--- src/rtl/btc_pkg.sv ---
// Shared constants, FSM state type and byte-order helpers for the header feeder.
package btc_pkg;

  localparam int HDR_WORDS = 20;
  localparam int NONCE_IDX = 19;

  typedef enum logic [1:0] {
    S_IDLE,
    S_START,
    S_WAIT,
    S_CHECK
  } state_t;

  function automatic logic [31:0] bswap32(input logic [31:0] w);
    return {w[7:0], w[15:8], w[23:16], w[31:24]};
  endfunction

  // Bitcoin compares digests as little-endian integers.
  function automatic logic [255:0] bswap256(input logic [255:0] h);
    logic [255:0] r;
    r = '0;
    for (int i = 0; i < 32; i++) r[i*8 +: 8] = h[(31-i)*8 +: 8];
    return r;
  endfunction

endpackage

--- src/rtl/hdr_word_server.sv ---
// Header register file plus the rq/addr -> data/rdy word server.
// The last word is always the byte-swapped live nonce, never the RAM copy.
module hdr_word_server
  import btc_pkg::*;
#(
  parameter int NWORDS = HDR_WORDS
) (
  input  logic        clk,
  input  logic        rst,
  input  logic        wr_en,
  input  logic [4:0]  wr_addr,
  input  logic [31:0] wr_data,
  input  logic [31:0] nonce,
  input  logic        rq,
  input  logic [4:0]  addr,
  output logic [31:0] data,
  output logic        rdy
);

  localparam logic [4:0] LAST = 5'(NWORDS - 1);

  logic [31:0] ram [NWORDS];
  logic        rq_q;
  logic [31:0] word;

  // No reset on the RAM: the header survives a sweep reset.
  always_ff @(posedge clk) begin
    if (wr_en && wr_addr <= LAST) ram[wr_addr] <= wr_data;
  end

  always_comb begin
    word = '0;
    if (addr == LAST)     word = bswap32(nonce);
    else if (addr < LAST) word = ram[addr];
  end

  always_ff @(posedge clk) begin
    if (rst) begin
      rq_q <= 1'b0;
      rdy  <= 1'b0;
      data <= '0;
    end else begin
      rq_q <= rq;
      rdy  <= rq && !rq_q;
      if (rq && !rq_q) data <= word;
    end
  end

endmodule

--- src/rtl/header_feeder.sv ---
// Nonce sweep controller: starts the hasher once per nonce, checks each
// returned hash against the target and reports the first winner or exhaustion.
module header_feeder
  import btc_pkg::*;
#(
  parameter int NWORDS = HDR_WORDS,
  parameter int CNT_W  = 32
) (
  input  logic             clk,
  input  logic             rst,
  input  logic             wr_en,
  input  logic [4:0]       wr_addr,
  input  logic [31:0]      wr_data,
  input  logic [255:0]     target,
  input  logic [31:0]      nonce_start,
  input  logic [31:0]      nonce_end,
  input  logic             go,
  input  logic             abort,
  output logic             hstart,
  input  logic             rq,
  input  logic [4:0]       addr,
  output logic [31:0]      data,
  output logic             rdy,
  input  logic             hdone,
  input  logic [255:0]     hash,
  output logic             busy,
  output logic             found,
  output logic             exhausted,
  output logic [31:0]      golden_nonce,
  output logic [CNT_W-1:0] hash_count
);

  state_t       state, state_nx;
  logic [31:0]  nonce;
  logic [255:0] hash_q;
  logic         abort_pend;
  logic         win;

  assign win    = bswap256(hash_q) <= target;
  assign hstart = (state == S_START);
  assign busy   = (state != S_IDLE);

  hdr_word_server #(.NWORDS(NWORDS)) u_srv (
    .clk     (clk),
    .rst     (rst),
    .wr_en   (wr_en && !busy),
    .wr_addr (wr_addr),
    .wr_data (wr_data),
    .nonce   (nonce),
    .rq      (rq),
    .addr    (addr),
    .data    (data),
    .rdy     (rdy)
  );

  always_ff @(posedge clk) begin
    if (rst) state <= S_IDLE;
    else     state <= state_nx;
  end

  always_comb begin
    state_nx = state;
    case (state)
      S_IDLE:  if (go) state_nx = S_START;
      S_START: state_nx = S_WAIT;
      S_WAIT:  if (hdone) state_nx = S_CHECK;
      S_CHECK: begin
        if (abort_pend || win || nonce == nonce_end) state_nx = S_IDLE;
        else                                         state_nx = S_START;
      end
      default: state_nx = S_IDLE;
    endcase
  end

  always_ff @(posedge clk) begin
    if (rst) begin
      nonce        <= '0;
      hash_q       <= '0;
      hash_count   <= '0;
      found        <= 1'b0;
      exhausted    <= 1'b0;
      golden_nonce <= '0;
      abort_pend   <= 1'b0;
    end else begin
      // The hasher cannot be cancelled, so abort only stops the next start.
      if (state != S_IDLE && abort) abort_pend <= 1'b1;
      case (state)
        S_IDLE: if (go) begin
          nonce      <= nonce_start;
          found      <= 1'b0;
          exhausted  <= 1'b0;
          hash_count <= '0;
          abort_pend <= 1'b0;
        end
        S_WAIT: if (hdone) begin
          hash_q     <= hash;
          hash_count <= hash_count + CNT_W'(1);
        end
        S_CHECK: if (!abort_pend) begin
          if (win) begin
            found        <= 1'b1;
            golden_nonce <= nonce;
          end else if (nonce == nonce_end) begin
            exhausted <= 1'b1;
          end else begin
            nonce <= nonce + 32'd1;
          end
        end
        default: ;
      endcase
    end
  end

endmodule

--- config.mk ---
export PLATFORM = ihp-sg13g2
export DESIGN_NAME = header_feeder
export DESIGN_NICKNAME = d
export VERILOG_FILES = /design/src/rtl/btc_pkg.sv /design/src/rtl/hdr_word_server.sv /design/src/rtl/header_feeder.sv
export SDC_FILE = /design/constraint.sdc
export NUM_CORES = 2
export LEC_CHECK = 0
export BUFFER_PORTS_ARGS = -buffer_cell sg13g2_buf_2
export CORE_UTILIZATION = 40
export CTS_BUF_LIST = sg13g2_buf_16
export DETAILED_ROUTE_END_ITERATION = 8
export GPL_TIMING_DRIVEN = 0
export MAX_ROUTING_LAYER = Metal4
export SLEW_MARGIN = 20
export SYNTH_ARGS = -nofsm -noshare
export SYNTH_HDL_FRONTEND = slang
export SYNTH_SLANG_ARGS = --single-unit
export TNS_END_PERCENT = 100
--- constraint.sdc ---
create_clock -name clk -period 4.6 [get_ports clk]
set_input_delay 1.15 -clock clk [delete_from_list [all_inputs] [get_ports clk]]
set_output_delay 1.15 -clock clk [all_outputs]
set_load 0.1 [all_outputs]
==> metrics.md <==
| Metric | Value |
|---|---|
| Netlist cell types | 36 |
| Failing checks | fanout limit |
| Leak | between 8 and 9 uW |
| CTS root buf | buf_16 |
| Worst Reg-to-Reg Cells | 15 |
| Launch point of the worst path | target[180] |
| Simple-gate area share of the yosys netlist | 13.78% |
| Fill count | 13.49k |
| Setup Buffers After CTS | 0 |
| Die width | about 530 microns |
| CP endpoint | golden_nonce[12] |
| Count of final setup violators | 0 |
| WS Path Type | input pin to register |
| DR iter-0 viols | 2858 |
| Initial antenna violation count | 9 |
| Post-synthesis xor/xnor area fraction | 2.892% |
| Max cap viols | 0 |
| DP Worst Slack | 0.2482 ns |
| Cell type with the largest total area after synthesis | dfrbpq_1 |
| CP Capture Type | register |
| Total power | 25360 uW |
| Die height | 530.9 microns |
| Mapped Area | 98380 sq um |
| R2R Path End | golden_nonce[12] |
| TAP cells | 0 |
| Relative slew slack | between 70% and 80% |
| First-pass GRT wire length | 388400 microns |
| RSZ-0062 raised after global routing | no |
| Fin cells | ~7.4k |
| Maximum resistive drop on vdd | 4.988 mV |
| Nets | ~8k |
| WL final | approximately 280000 microns |
| Slew @ Worst Pin | 0.6438 ns |
| Grt total ovfl | 0 |
| HP Start | hash_q[77] |
| Vias in the first global route | approximately 46k |
| Yosys warning total | 1 |
| Synth top area cells | dfrbpq_1 51%, mux2_1 12%, mux4_1 6.2%, nand2_1 4.8%, a21oi_1 4.2% |
| Share of cells above drive strength 1 | 12.54% |
| Crit path DAT | 4.15 ns |
| Peak Freq | 0.2601 GHz |
| Latest clock arrival within the worst-skew pair | ~0.43 ns |
| Post-synth top area share | roughly half |
| Mux contribution to synthesized area | 18.61% |
| Synth Instances | a little over 5k |
| Drt pass-1 iters | 5 |
| Clock sink count | 1031 |
| I/O pin total | 726 |
| Fin crit share | a little over four fifths |
| H-tree levels | 5 |
| Port buffer count | 678 |
| Avg Cell Area, Syn | 19.05 sq um |
| Max-fanout violation count | 1 |
| Die ar. | 281900 sq um |
| Routability Congestion | 0.7113 |
| Antenna Violating Nets Remaining | 0 |
| Vias/cell | about 6.0 |
| Residual DRC count | 0 |
| Synth top cells by count | 1031 x dfrbpq_1, 673 x mux2_1, 652 x nand2_1 |
| Vias | 44.67k |
| Wire per inst | approximately 38 microns |
| Slew Viols, Final | 0 |
| R2r setup slk | 1.28 ns |
| Critical path required time | between 4 and 5 ns |
| Outcome | complete, but fails checks |
| Hold Crit Class | register to register |
| Worst-case clock buffer depth | 4 |
| Core area | 243400 sq um |
| Clock skew | between 0.03 and 0.04 ns |
| Top FF cell, synth | dfrbpq_1 |
| Post-synthesis register bit count | 1031 |
| Area grow syn2layout | 24.57% |
| Cell with the most instances after synthesis | dfrbpq_1 |
| Crit start category | input pin |
| Cell Pwr Density | 207.0 nW/um^2 |
| Cells after DPL | 7198 |
| Final count of hold timing violations | 0 |
| Compound-Gate Fraction of Synth Area | 8.131% |
| Worst setup margin | 0.7550 ns |
| Num CTS Buffers | 178 |
| CTS resizes | 0 |
| Main combinational cell family by area after synthesis | multiplexers |
| Crit-path max FO | 8 |
| Seq/Total Area, Yosys | 51.34% |
| Post-DP HPWL | between 200000 and 250000 microns |
| Worst R2R Start | hash_q[74] |
| Starting Density | 40.42% |
| Setup total negative slack | 0 ns |
| Clk pin slew, worst setup/hold paths | 0.03 ns |
| Post-Route Utilization | 50.35% |
| Largest net degree at the start of global routing | 17 |
| Post-CTS Hold Fix Bufs | 0 |
| CTS tree | built |
| Cell Rows | 130 |
| GRT Resource Usage Total | 16.93% |
| Minimum clock period | slightly below 4 ns |
[cells by family after synthesis]
family	after synthesis
other	1
muxes	833
xor gates and xnor gates	196
buffers and inverters	680
and+or+nand+nor	1603
DFF	1031
AOI/OAI and AO/OA	821
[area by class of cell]
type                            instances  area (sq um)  share of cell area [%]
Buffer                                554          4474                   3.651
Clock inverter                          1         5.443                0.004441
Clock buffer                          179          8119                   6.625
Antenna cell                            6         32.66                 0.02665
Sequential cell                      1031         50510                   41.21
Multi-Input combinational cell       3453         42710                   34.85
Timing Repair Buffer                 1007          8539                   6.967
Inverter                              126         685.8                  0.5596
Tie cell                             1031          7483                   6.106
[how the worst min path moves through the flow]
stage / to / cells past startpoint
CTS: hash_q[77] / 2
floorplan: abort_pend / 2
finish: hash_q[77] / 2
detailed placement: hash_q[77] / 2
global placement: hash_q[77] / 2
global route: hash_q[96] / 2
[registers in the layout (all words and copies together) (netlist names), 2 cells and up]
register      count
golden_nonce     32
hash_count       32
hash_q          256
nonce            32
state             2
u_srv.data       32
u_srv.ram       640
[per-layer routing]
| layer | routed length, microns | GRT usage (%) | vias to the layer above |
|---|---|---|---|
| Metal5 | 0 | - | - |
| Metal4 | 11220 | 0.3794 | 0 |
| Metal3 | 138300 | 21.99 | 1314 |
| Metal2 | 129800 | 27.26 | 21070 |
| Metal1 | - | - | 22290 |
[power by group]
part | internal, uW | total [uW] | switching [uW]
sequential | 13800 | 14200 | 422
combinational | 1330 | 2570 | 1250
clock | 5670 | 8590 | 2920
[stage by stage]
| stage | area, sq um | hold slack (ns) |
|---|---|---|
| 6_report | 122600 | 0.3028 |
| 5_1_grt | 122600 | 0.3141 |
| 4_1_cts | 122500 | 0.3001 |
| 3_5_place_dp | 114400 | 0.2932 |
| 3_3_place_gp | 112000 | 0.2922 |
| 2_1_floorplan | 105900 | 0.2712 |
[cells in the final DEF (no fill, tap or decap), types with 180 or more instances in the layout]
cell type,n
buf_2,713
o21ai_1,221
nand2b_1,242
tiehi,1031
dfrbpq_1,1031
buf_1,821
mux2_1,673
nor2b_1,188
a21oi_1,460
nand2_1,652
buf_16,180
[critical path, stage by stage]
cell and delay, ns:
buf_2 0.07, xnor2_1 0.09, nand4_1 0.13, nor4_1 0.28
and4_1 0.27, nand4_1 0.55, inv_1 0.36, a221oi_1 0.33
buf_1 0.18, a21o_1 0.14, buf_8 0.10, buf_8 0.08
buf_1 0.13, nand3_1 0.18, a21oi_1 0.10
No activity file was read; power rests on OpenSTA's default activity.
